### src/rtl/traffic_pkg.sv
// traffic_pkg: phase encoding and per-approach lamp decode shared by the traffic controller files
package traffic_pkg;

   localparam logic [1:0] PH_GREEN  = 2'd0;
   localparam logic [1:0] PH_YELLOW = 2'd1;
   localparam logic [1:0] PH_ALLRED = 2'd2;

   // one approach's lamps as {red, yellow, green}; only the owning approach can leave red
   function automatic logic [2:0] lamp_decode(input logic [1:0] ph, input logic own);
      return (own && ph == PH_GREEN)  ? 3'b001 :
             (own && ph == PH_YELLOW) ? 3'b010 : 3'b100;
   endfunction

endpackage

### src/rtl/traffic_light_controller_nway_rr_way_select.sv
// rr_way_select: combinational circular priority scan, first requesting way at or after start
module rr_way_select #(
   parameter int NUM_WAYS = 4
) (
   input  logic [NUM_WAYS-1:0]         req,
   input  logic [$clog2(NUM_WAYS)-1:0] start,
   output logic [$clog2(NUM_WAYS)-1:0] grant,
   output logic                        any_req
);

   localparam int W = $clog2(NUM_WAYS);

   logic [W-1:0] idx;

   // walk from the farthest candidate back to start so the nearest requester wins
   always_comb begin
      grant   = start;
      any_req = |req;
      idx     = '0;
      for (int k = NUM_WAYS - 1; k >= 0; k--) begin
         idx = W'((int'(start) + k) % NUM_WAYS);
         if (req[idx]) grant = idx;
      end
   end

endmodule

### src/rtl/traffic_light_controller_nway.sv
// traffic_light_controller_nway: round-robin N-approach signal controller; EMERGENCY_PREEMPT_EN adds emergency preemption
module traffic_light_controller_nway
   import traffic_pkg::*;
#(
   parameter int NUM_WAYS    = 4,
   parameter int TIMER_W     = 8,
   parameter int MIN_GREEN   = 5,
   parameter int MAX_GREEN   = 20,
   parameter int YELLOW_TIME = 2,
   parameter int ALLRED_TIME = 1
) (
   input  logic                        clk,
   input  logic                        reset,
   input  logic [NUM_WAYS-1:0]         sense,
`ifdef EMERGENCY_PREEMPT_EN
   input  logic                        emerg_req,
   input  logic [$clog2(NUM_WAYS)-1:0] emerg_way,
`endif
   output logic [NUM_WAYS-1:0]         red,
   output logic [NUM_WAYS-1:0]         yellow,
   output logic [NUM_WAYS-1:0]         green,
   output logic [$clog2(NUM_WAYS)-1:0] active_way,
   output logic [1:0]                  phase
);

   localparam int W = $clog2(NUM_WAYS);
   localparam logic [TIMER_W-1:0] min_lim = TIMER_W'(MIN_GREEN - 1);
   localparam logic [TIMER_W-1:0] max_lim = TIMER_W'(MAX_GREEN - 1);
   localparam logic [TIMER_W-1:0] yel_lim = TIMER_W'(YELLOW_TIME - 1);
   localparam logic [TIMER_W-1:0] red_lim = TIMER_W'(ALLRED_TIME - 1);

   if (NUM_WAYS < 2 || MIN_GREEN < 1 || MAX_GREEN < MIN_GREEN || YELLOW_TIME < 1 ||
       ALLRED_TIME < 1 || MAX_GREEN >= 2**TIMER_W || YELLOW_TIME >= 2**TIMER_W ||
       ALLRED_TIME >= 2**TIMER_W) begin : g_param_err
      $error("traffic_light_controller_nway: illegal parameter set");
   end

   logic [TIMER_W-1:0]  cnt;
   logic [W-1:0]        target;
   logic [W-1:0]        start;
   logic [W-1:0]        grant;
   logic [W-1:0]        next_target;
   logic [NUM_WAYS-1:0] others;
   logic                other_req;
   logic                contest_exit;
   logic                green_exit;

   rr_way_select #(.NUM_WAYS(NUM_WAYS)) u_sel (
      .req     (others),
      .start   (start),
      .grant   (grant),
      .any_req (other_req)
   );

   // decide whether the current green ends at this edge and who is served next
   always_comb begin
      others       = sense & ~(NUM_WAYS'(1) << active_way);
      start        = (active_way == W'(NUM_WAYS - 1)) ? '0 : active_way + 1'b1;
      contest_exit = other_req && ((cnt >= min_lim && !sense[active_way]) || cnt >= max_lim);
`ifdef EMERGENCY_PREEMPT_EN
      green_exit   = emerg_req ? (emerg_way != active_way) : contest_exit;
      next_target  = (emerg_req && emerg_way != active_way) ? emerg_way : grant;
`else
      green_exit   = contest_exit;
      next_target  = grant;
`endif
   end

   // phase sequencer: green -> yellow -> all-red -> green on target; cnt restarts on each entry
   always_ff @(posedge clk or posedge reset) begin
      if (reset) begin
         phase      <= PH_GREEN;
         active_way <= '0;
         cnt        <= '0;
         target     <= '0;
      end else if (phase == PH_GREEN && green_exit) begin
         phase  <= PH_YELLOW;
         target <= next_target;
         cnt    <= '0;
      end else if (phase == PH_YELLOW && cnt >= yel_lim) begin
         phase <= PH_ALLRED;
         cnt   <= '0;
      end else if (phase == PH_ALLRED && cnt >= red_lim) begin
         phase      <= PH_GREEN;
         active_way <= target;
         cnt        <= '0;
      end else if (phase == 2'd3) begin
         phase <= PH_ALLRED;
         cnt   <= '0;
      end else if (cnt != '1) begin
         cnt <= cnt + 1'b1;
      end
   end

   for (genvar i = 0; i < NUM_WAYS; i++) begin : g_lamp
      assign {red[i], yellow[i], green[i]} = lamp_decode(phase, active_way == W'(i));
   end

endmodule

### config.mk
export PLATFORM = ihp-sg13g2
export DESIGN_NAME = traffic_light_controller_nway
export DESIGN_NICKNAME = d
export VERILOG_FILES = /design/src/rtl/traffic_pkg.sv /design/src/rtl/traffic_light_controller_nway_rr_way_select.sv /design/src/rtl/traffic_light_controller_nway.sv
export SDC_FILE = /design/constraint.sdc
export NUM_CORES = 1
export LEC_CHECK = 0
export BUFFER_PORTS_ARGS = -buffer_cell sg13g2_buf_2
export CAP_MARGIN = 0
export CORE_AREA = 25 25 88 91
export DETAILED_ROUTE_END_ITERATION = 8
export DIE_AREA = 0 0 113 116
export GPL_ROUTABILITY_DRIVEN = 0
export PLACE_DENSITY = 0.62
export SETUP_SLACK_MARGIN = 0.4
export SLEW_MARGIN = 20
export SYNTH_ARGS = -nofsm -noshare
export SYNTH_HDL_FRONTEND = slang
export SYNTH_SLANG_ARGS = --single-unit
### constraint.sdc
create_clock -name clk -period 1.3 [get_ports clk]
set_input_delay 0.39 -clock clk [delete_from_list [all_inputs] [get_ports clk]]
set_output_delay 0.39 -clock clk [all_outputs]
set_load 0.01 [all_outputs]
==> metrics.txt, run 1 <==
Hold WC Path Type=reg -> reg; initial antenna violation count=0; WHS Path Cells=1; hold_sp=cnt[0]$_DFFE_PP0P_; Metal2 Wirelength=2.35 mm; CTS H-tree lvls=1; final core occ=56.1%; Mapped Area=1640 um2; Pre-Repair DR Iteration Count=4; Least-Margin Pin Slew=0.265 ns; Post-Syn Nets=112; Synth area leaders=dfrbpq_1 (42%), nor2_1 (7.1%), a21oi_1 (5.5%); Worst setup EP type=primary output; Pleak=0.125 uW; max-fanout violation count=0; number of global-route vias before repair=879; most common cell after layout, fill and taps aside=buf_2; Die Height=116 um; clk sinks=14; row count=17; mean routed wirelength per cell=23.8 um; Reg clk slew, reported paths=0.08 ns; Slew HR=89.4%; CP arrival=0.86 ns; first-pass GRT wire length=5.61 mm; share of cells above drive strength 1=45.5%; R2R cell count=7; Final Max Tran Viols=0; total core area=4010 um2; Synth warnings=1; total global routing overflow=0; largest stage delay on the critical path=0.22 ns; num ports=22; PwrDens=1030 nW/um2; final hold violation count=0; DRT iter0 DRCs=75; flip-flop and latch count after synthesis=14; Seq/Total Area, Yosys=41.9%; IO Port Bufs=21; Worst R2R End=target[1]$_DFFE_PP0P_; Routed Metal4 length=103 um; Critical-path top delay cell=dfrbpq_2; # Taps=0; worst-path fanout max=4; GR Util All Layers=3.84%; final wirelength=3.66 mm; Num CTS Buffers=3; most frequent cells in the layout=buf_2 (25), buf_1 (17), nor2_2 (10); Synth-to-Final Area Change=37.2%; diode count=0; die width=113 um; number of unique standard cell types used by synthesis=27; cell accounting for the most synthesized area=dfrbpq_1; clk_skew=0.00274 ns; die area=13100 um2; CP Class=reg -> out; Final Setup Violations=0; CTS max path bufs=2; Final ANT Viol Nets=0; Starting Density=40.9%; post-DP HPWL=2.65 mm; VDD IR-drop max=7190 uV; TritonCTS clock tree=done; largest net degree at the start of global routing=9; Reg2Reg Launch Point=active_way[1]$_DFFE_PP0P_; maxcap violations=0; via/cell ratio=5.65; # fillers=234; CP Buf/Inv Count=3; Critical Path RT=0.91 ns; Max Fclk=0.802 GHz; critical path's top delay family=simple AND/OR/NAND/NOR gates; clk root buf=buf_2; Avg Cell Area, Syn=15.5 um2; crit-path cells=buf_8 -> inv_8 -> nand2_2 -> or2_1 -> nor2_2 -> buf_2; R2R setup slack=0.09 ns; residual DRC count=0; hold worst-path end=cnt[0]$_DFFE_PP0P_; Metal3 WL post-DR=1.21 mm; cells after synthesis=106; nature of the critical path startpoint=flip-flop; fin nets=161; final hold slack=0.319 ns; status=complete, no violations; post-route minimum period=1.25 ns; latest clock arrival within the worst-skew pair=0.18 ns; Synth top area share=41.9%; DR vias=870; period utilisation layout=95.9%; RSZ-0062 raised after global routing=true
[flip-flops by register name, indices dropped and copies added, names as in the netlist]
name        count
target          2
cnt             8
active_way      2
phase           2
[stage by stage]
| stage | std cells | power, uW | TNS (ns) | cell area (um2) | worst slack, ns |
|---|---|---|---|---|---|
| 3_3_place_gp | 129 | 1850 | 0 | 1920 | 0.0540 |
| 5_1_grt | 154 | 2470 | -0.0216 | 2250 | -0.0116 |
| 6_report | 154 | 2320 | 0 | 2250 | 0.0535 |
| 3_5_place_dp | 129 | 1880 | 0 | 1920 | 0.0208 |
| 2_1_floorplan | 106 | 1570 | 0 | 1710 | 0.179 |
| 4_1_cts | 150 | 2210 | 0 | 2160 | 0.0641 |
[routing by layer]
metal / GRT usage, % / share of wire (%)
Metal2: 11.1 / 64
Metal3: 4.87 / 33
Metal4: 0 / 2.8
Metal5: 0 / 0
[worst max path at each step]
stage                                    startpoint               endpoint  slack [ns]  cells past startpoint
after floorplan                            sense[3]  target[1]$_DFFE_PP0P_        0.18                      4
after global placement                     sense[3]  target[0]$_DFFE_PP0P_        0.05                      6
after detailed placement                   sense[3]  target[1]$_DFFE_PP0P_        0.02                      6
after CTS                 active_way[1]$_DFFE_PP0P_               green[1]        0.06                      6
after global routing      active_way[1]$_DFFE_PP0P_               green[1]       -0.01                      6
final                     active_way[1]$_DFFE_PP0P_               green[1]        0.05                      6
[cells by family (layout without fill, tap and decap cells)]
group / Yosys count / count (layout) / synth area share [%]
AO/OA/AOI/OAI: 20 / 20 / 11.6
buffers and inverters: 12 / 60 / 7.31
flip-flops: 14 / 14 / 41.9
multiplexers: 6 / 6 / 7.97
AND/OR/NAND/NOR: 54 / 54 / 31.2
[area by class of cell]
type,instances,area [um2],area share (%)
Clock buffer,4,34.5,1.53
Inverter,8,58.1,2.58
Multi-Input combinational cell,80,913,40.6
Sequential cell,14,700,31.2
Timing Repair Buffer,48,543,24.1
[synthesized netlist by cell type]
cell,instances
or4_1,1
and3_1,3
buf_2,1
or3_2,1
a21o_1,1
o21ai_1,8
nor2b_1,6
buf_16,1
nor2_1,16
dfrbpq_1,14
buf_4,1
nand2_1,5
nor3_2,3
or2_1,4
a221oi_1,1
mux2_2,1
buf_1,1
nor3_1,2
mux2_1,4
nor4_2,1
nand2b_1,2
and2_1,1
a21oi_1,10
nand4_1,2
nand3_1,7
mux4_1,1
inv_1,8
[where the power goes]
group / total, uW / internal, uW / switching (uW)
clock: 144 / 55.1 / 89.3
combinational: 1290 / 708 / 583
sequential: 886 / 790 / 96.1
[what timing repair did]
| item | in CTS | in global routing |
|---|---|---|
| resized for setup | 10 | 14 |
| setup buffers | 17 | 4 |
| hold buffers | 0 | 0 |
| pin swaps | 5 | 4 |
| endpoints found under the setup margin | 28 | 30 |
Power figures use the tool's default switching activity.
==> run 2: changes to the inputs <==
RECOVER_POWER = 100   (was unset)
==> metrics.txt, run 2 (synthesized netlist as in run 1, its figures left out) <==
Metal4 usage=0% (unchanged); TritonCTS clock tree=done; CTS H-tree lvls=1 (unchanged); Sw Share=33.1% (-0.044 points); GR Util All Layers=3.84% (unchanged); first-pass GRT wire length=5.61 mm (unchanged); final wirelength=3.65 mm (-0.27%); final hold slack=0.312 ns (-0.00781 ns); most common cell after layout, fill and taps aside=buf_1; fin nets=161 (unchanged); Final Setup Violations=0 (unchanged); Top reg by flops=cnt; Pleak=0.127 uW (+1.9%); DRT iter0 DRCs=87 (+16%); WHS Path Cells=1 (unchanged); clock power share=6.3% (about the same); post-DP HPWL=2.65 mm (unchanged); CTS max path bufs=2 (unchanged); Synth-to-Final Area Change=33.2%; Metal2 Use GR=11.1% (unchanged); Critical Path RT=0.91 ns (about the same); CP arrival=0.85 ns (about the same); Worst setup EP type=primary output; Max Fclk=0.804 GHz (+0.28%); maxcap violations=0 (unchanged); RSZ-0062 raised after global routing=true; max-fanout violation count=0 (unchanged); Metal2 Wirelength=2.30 mm (-1.9%); # Taps=0 (unchanged); clk root buf=buf_2; PwrDens=1040 nW/um2 (+0.34%); clk_skew=0.00113 ns (-0.00160 ns); Pre-Repair DR Iteration Count=4 (unchanged); diode count=0 (unchanged); Reg power frac=38.6% (+0.4 points); period utilisation layout=95.6% (-0.26 points); net switching power=748 uW (-2.7%); Metal3 usage in global routing=4.87% (unchanged); final non-filler cell total=154 (unchanged); total core area=4010 um2 (unchanged); final hold violation count=0 (unchanged); Hold WC Path Type=reg -> reg; max reg flops=8 (unchanged); final core occ=54.4% (-1.6 points); nature of the critical path startpoint=flip-flop; num ports=22 (unchanged); share of cells above drive strength 1=34.4% (-11 points); Num CTS Buffers=3 (unchanged); Slew HR=90.6% (+1.1 points); Pint=1510 uW (-2.5%); most frequent cells in the layout=buf_1 (26), buf_2 (17), a21oi_1 (10), nor2_2 (10), dfrbpq_1 (9); residual DRC count=0 (unchanged); combinational share of power=55.1% (-0.5 points); GRT Max-Usage Layer=Metal2; IO Port Bufs=21 (unchanged); # fillers=241 (+3.0%); Metal3 WL post-DR=1.22 mm (+0.66%); Starting Density=40.9% (unchanged); Reg clk slew, reported paths=0.08 ns (about the same); number of global-route vias before repair=879 (unchanged); clk sinks=14 (unchanged); mean routed wirelength per cell=23.7 um (-0.27%); Final ANT Viol Nets=0 (unchanged); row count=17 (unchanged); VDD IR-drop max=5300 uV (-26%); total global routing overflow=0 (unchanged); initial antenna violation count=0 (unchanged); CP Class=reg -> out; Cell Count Post-Placement=129 (unchanged); via/cell ratio=5.65 (unchanged); die area=13100 um2 (unchanged); Final Max Tran Viols=0 (unchanged); worst-path fanout max=4 (unchanged); Die Height=116 um (unchanged); R2R cell count=7 (unchanged); post-route minimum period=1.24 ns (-0.00344 ns); status=complete, no violations; DR vias=870 (unchanged); die width=113 um (unchanged); Routed Metal4 length=130 um (+26%); largest net degree at the start of global routing=9 (unchanged); Least-Margin Pin Slew=0.236 ns (-0.0286 ns); latest clock arrival within the worst-skew pair=0.18 ns (about the same)
[run 2: path summary, 6_finish.rpt]
kind                            slack (ns)                      start                   endpoint
worst min-delay path                  0.31         cnt[0]$_DFFE_PP0P_         cnt[0]$_DFFE_PP0P_
max in group asynchronous             0.44                      reset  active_way[0]$_DFFE_PP0P_
min in group asynchronous             0.61                      reset         cnt[7]$_DFFE_PP0P_
worst max register to register        0.10  active_way[1]$_DFFE_PP0P_      target[1]$_DFFE_PP0P_
worst min register to register        0.31         cnt[0]$_DFFE_PP0P_         cnt[0]$_DFFE_PP0P_
worst max-delay path                  0.06  active_way[1]$_DFFE_PP0P_                   green[1]
[run 2: metal layers]
layer / vias up / part of all wire, %
Metal1: 473 / -
Metal2: 369 / 63
Metal3: 28 / 33
Metal4: 0 / 3.6
Metal5: - / 0
[run 2: metrics by stage]
stage | worst slack (ns) | power, uW | cell area [um2] | TNS (ns)
after floorplan | 0.179 | 1570 | 1710 | 0
after global placement | 0.0540 | 1850 | 1920 | 0
after detailed placement | 0.0208 | 1880 | 1920 | 0
after CTS | 0.0641 | 2210 | 2160 | 0
after global routing | -0.0147 | 2410 | 2180 | -0.0356
final | 0.0569 | 2260 | 2180 | 0
[run 2: layout make-up]
type	count	area (um2)	share of cell area, %
inverter	8	58.1	2.66
clock buffer	4	34.5	1.58
multi-input combinational	80	884	40.5
timing repair buffer	48	512	23.4
sequential	14	695	31.8
[run 2: critical path: stages, from the launching register on]
cell,delay [ns]
dfrbpq_2,0.22
buf_8,0.09
inv_8,0.02
nand2_2,0.06
or2_1,0.15
nor2_2,0.05
buf_2,0.09
[run 2: what timing repair did]
item / CTS / global route
cloned: 0 / 0
resized for setup: 10 / 14
setup buffers: 17 / 4
pin swaps: 5 / 4
hold buffers: 0 / 0
setup endpoints to repair: 28 / 30
[run 2: power groups by stage]
stage	clock (uW)	sequential [uW]	combinational [uW]
global placement	0	915	939
global route	165	890	1360
CTS	147	880	1180
finish	142	874	1250
detailed placement	0	919	956
floorplan	0	883	682
==> run 3: changes to the inputs <==
SYNTH_HIERARCHICAL = 1   (was unset)
==> metrics.txt, run 3 <==
status=complete, no violations; latest clock arrival within the worst-skew pair=0.17 ns (about the same); mean routed wirelength per cell=24.8 um (+4.5%); number of global-route vias before repair=964 (+9.7%); VDD IR-drop max=14000 uV (+160%); Reg clk slew, reported paths=0.08 ns (about the same); Final ANT Viol Nets=0 (unchanged); max reg flops=8 (unchanged); largest stage delay on the critical path=0.23 ns (about the same); cell accounting for the most synthesized area=dfrbpq_1; flip-flop and latch count after synthesis=14 (unchanged); post-DP HPWL=2.74 mm (+3.3%); hold-fix buffer count after cts=0 (unchanged); clock power share=5.5% (-0.8 points); commonest register cell after synthesis=dfrbpq_1; row count=17 (unchanged); Mapped Area=1640 um2 (unchanged); largest net degree at the start of global routing=9 (unchanged); final hold violation count=0 (unchanged); initial antenna violation count=0 (unchanged); Final Max Tran Viols=0 (unchanged); worst-path fanout max=4 (unchanged); CTS H-tree lvls=1 (unchanged); most common library cells after synthesis=nor2_1 (19), dfrbpq_1 (14), a21oi_1 (10), nand2_1 (10); via/cell ratio=5.78 (+2.3%); top layer reached by signal wires=Metal4; Seq/Total Area, Yosys=41.9% (about the same); diode count=0 (unchanged); hold_sp=cnt[0]$_DFFE_PP0P_; Worst setup EP type=primary output; Least-Margin Pin Slew=0.228 ns (-0.00789 ns); combinational share of power=58.3% (+3.2 points); Reg2Reg Launch Point=active_way[1]$_DFFE_PP0P_; residual DRC count=0 (unchanged); most frequent cells in the layout=buf_1 (22), buf_2 (18), nor2_2 (15); CTS max path bufs=2 (unchanged); crit-path cells=buf_8 -> nand2_2 -> or2_1 -> nor2_2 -> buf_2; Metal3 WL post-DR=1.83 mm (+50%); most common cell in the netlist=nor2_1; CP arrival=0.84 ns (about the same); # Taps=0 (unchanged); Metal2 Wirelength=2.10 mm (-8.7%); # fillers=223 (-7.5%); worst setup margin=0.0660 ns (+0.00911 ns); clk root buf=buf_2; die area=13100 um2 (unchanged); Max Fclk=0.810 GHz (+0.74%); DR vias=948 (+9.0%); pre-CTS WS=0.0148 ns (-0.00600 ns); cells after synthesis=113 (+6.6%); die width=113 um (unchanged); Sw Share=34.2% (+1.2 points); Final Setup Violations=0 (unchanged); DRT iter0 DRCs=57 (-34%); share of cells above drive strength 1=43.9% (+9.5 points); Die Height=116 um (unchanged); nature of the critical path startpoint=flip-flop; Num CTS Buffers=3 (unchanged); Multi-input gate area=960 um2 (+8.6%); Critical Path RT=0.91 ns (about the same); post-route minimum period=1.23 ns (-0.00911 ns); Hold WC Path Type=reg -> reg; Worst Setup SP=active_way[1]$_DFFE_PP0P_; number of unique standard cell types used by synthesis=29 (+7.4%); cell area after layout=2360 um2 (+7.9%); IO Port Bufs=21 (unchanged); clk_skew=0.00920 ns (+0.00807 ns); first-pass GRT wire length=6.44 mm (+15%); fin nets=171 (+6.2%); storage element area=691 um2 (-0.52%); Pleak=0.121 uW (-5.2%); Pre-Repair DR Iteration Count=4 (unchanged); total core area=4010 um2 (unchanged); GR Util All Layers=4.41% (+0.58 points); Cell Area, Placed=1960 um2 (+2.1%); TritonCTS clock tree=done; Post-Syn Nets=119 (+6.3%); most common cell after layout, fill and taps aside=buf_1; Reg power frac=36.2% (-2.4 points); maxcap violations=0 (unchanged); CP Class=reg -> out; Synth top area share=41.9% (about the same); Routed Metal4 length=133 um (+2.3%); net switching power=837 uW (+12%); final wirelength=4.07 mm (+11%); clk sinks=14 (unchanged); Starting Density=40.9% (unchanged); Synth warnings=4 (+3); Pint=1610 uW (+6.2%); Avg Cell Area, Syn=14.5 um2 (-6.2%); Synth-to-Final Area Change=43.7%; Slew HR=90.9% (+0.31 points); period utilisation layout=94.9% (-0.70 points); RSZ-0062 raised after global routing=true; total global routing overflow=0 (unchanged); max-fanout violation count=0 (unchanged); Top reg by flops=cnt; num ports=22 (unchanged); Synth area leaders=dfrbpq_1 (42%), nor2_1 (8.4%), a21oi_1 (5.5%); PwrDens=1040 nW/um2 (+0.20%); Critical-path top delay cell=dfrbpq_2
[run 3: cell types whose count changed after synthesis, sizes merged, moves of 2 or more]
cell,previous run,this run
or2,4,2
and3,3,1
nor3,5,7
nor2,16,19
nand3,7,2
nand2,5,10
buf,4,2
inv,8,12
nor2b,6,3
and2,1,4
[run 3: worst paths after layout]
check	slack [ns]	depth (start not counted)	end
hold reg to reg	0.33	1	cnt[0]$_DFFE_PP0P_
setup reg to reg	0.08	10	cnt[1]$_DFFE_PP0P_
hold / removal	0.33	1	cnt[0]$_DFFE_PP0P_
max in group asynchronous	0.44	3	cnt[6]$_DFFE_PP0P_
min in group asynchronous	0.57	2	active_way[0]$_DFFE_PP0P_
setup / recovery	0.07	5	yellow[2]
[run 3: cell type report]
cell class,instances,area share (%)
inverter,12,3.54
timing repair buffer,49,24.9
multi-input combinational,85,40.8
sequential,14,29.4
clock buffer,4,1.46
[run 3: kinds of logic (layout without fill, tap and decap cells)]
kind of cell           after synthesis  after routing  synth area share (%)
and+or+nand+nor                     58             58                  31.2
buffers and inverters               14             65                  6.64
muxes                                6              6                  7.97
DFF                                 14             14                  41.9
AOI/OAI and AO/OA                   21             21                  12.3
[run 3: timing repair]
action                                  in CTS  in global routing
gates resized for setup                     16                 18
endpoints found under the setup margin      29                 28
setup buffers                               16                  5
pin swaps                                    9                 10
[run 3: through the flow]
step / setup TNS [ns] / utilization, % / total power [uW] / std cells / hold slack (ns)
after detailed placement: 0 / 48.9 / 1840 / 139 / 0.311
after floorplan: 0 / - / 1560 / 113 / 0.275
final: 0 / 58.7 / 2450 / 164 / 0.332
after global placement: 0 / 48.9 / 1830 / 139 / 0.300
after global routing: -0.0262 / 58.7 / 2600 / 164 / 0.361
after CTS: 0 / 56.0 / 2250 / 159 / 0.332
[run 3: worst max-delay path: cells and delay by family, from the launching register on]
| kind | cells | cell delay, ns |
|---|---|---|
| buf+inv | 2 | 0.18 |
| flops | 1 | 0.23 |
| simple gates | 3 | 0.26 |
[run 3: power groups by stage]
| stage | combinational [uW] | clock (uW) | sequential [uW] |
|---|---|---|---|
| floorplan | 677 | 0 | 882 |
| global placement | 915 | 0 | 912 |
| detailed placement | 930 | 0 | 913 |
| CTS | 1230 | 141 | 879 |
| global route | 1540 | 161 | 898 |
| finish | 1430 | 134 | 885 |
[run 3: layer usage]
metal,global-route usage [%],vias to the layer above
Metal1,-,493
Metal2,11.0,431
Metal3,6.91,24
Metal4,0.105,0
Metal5,0,-
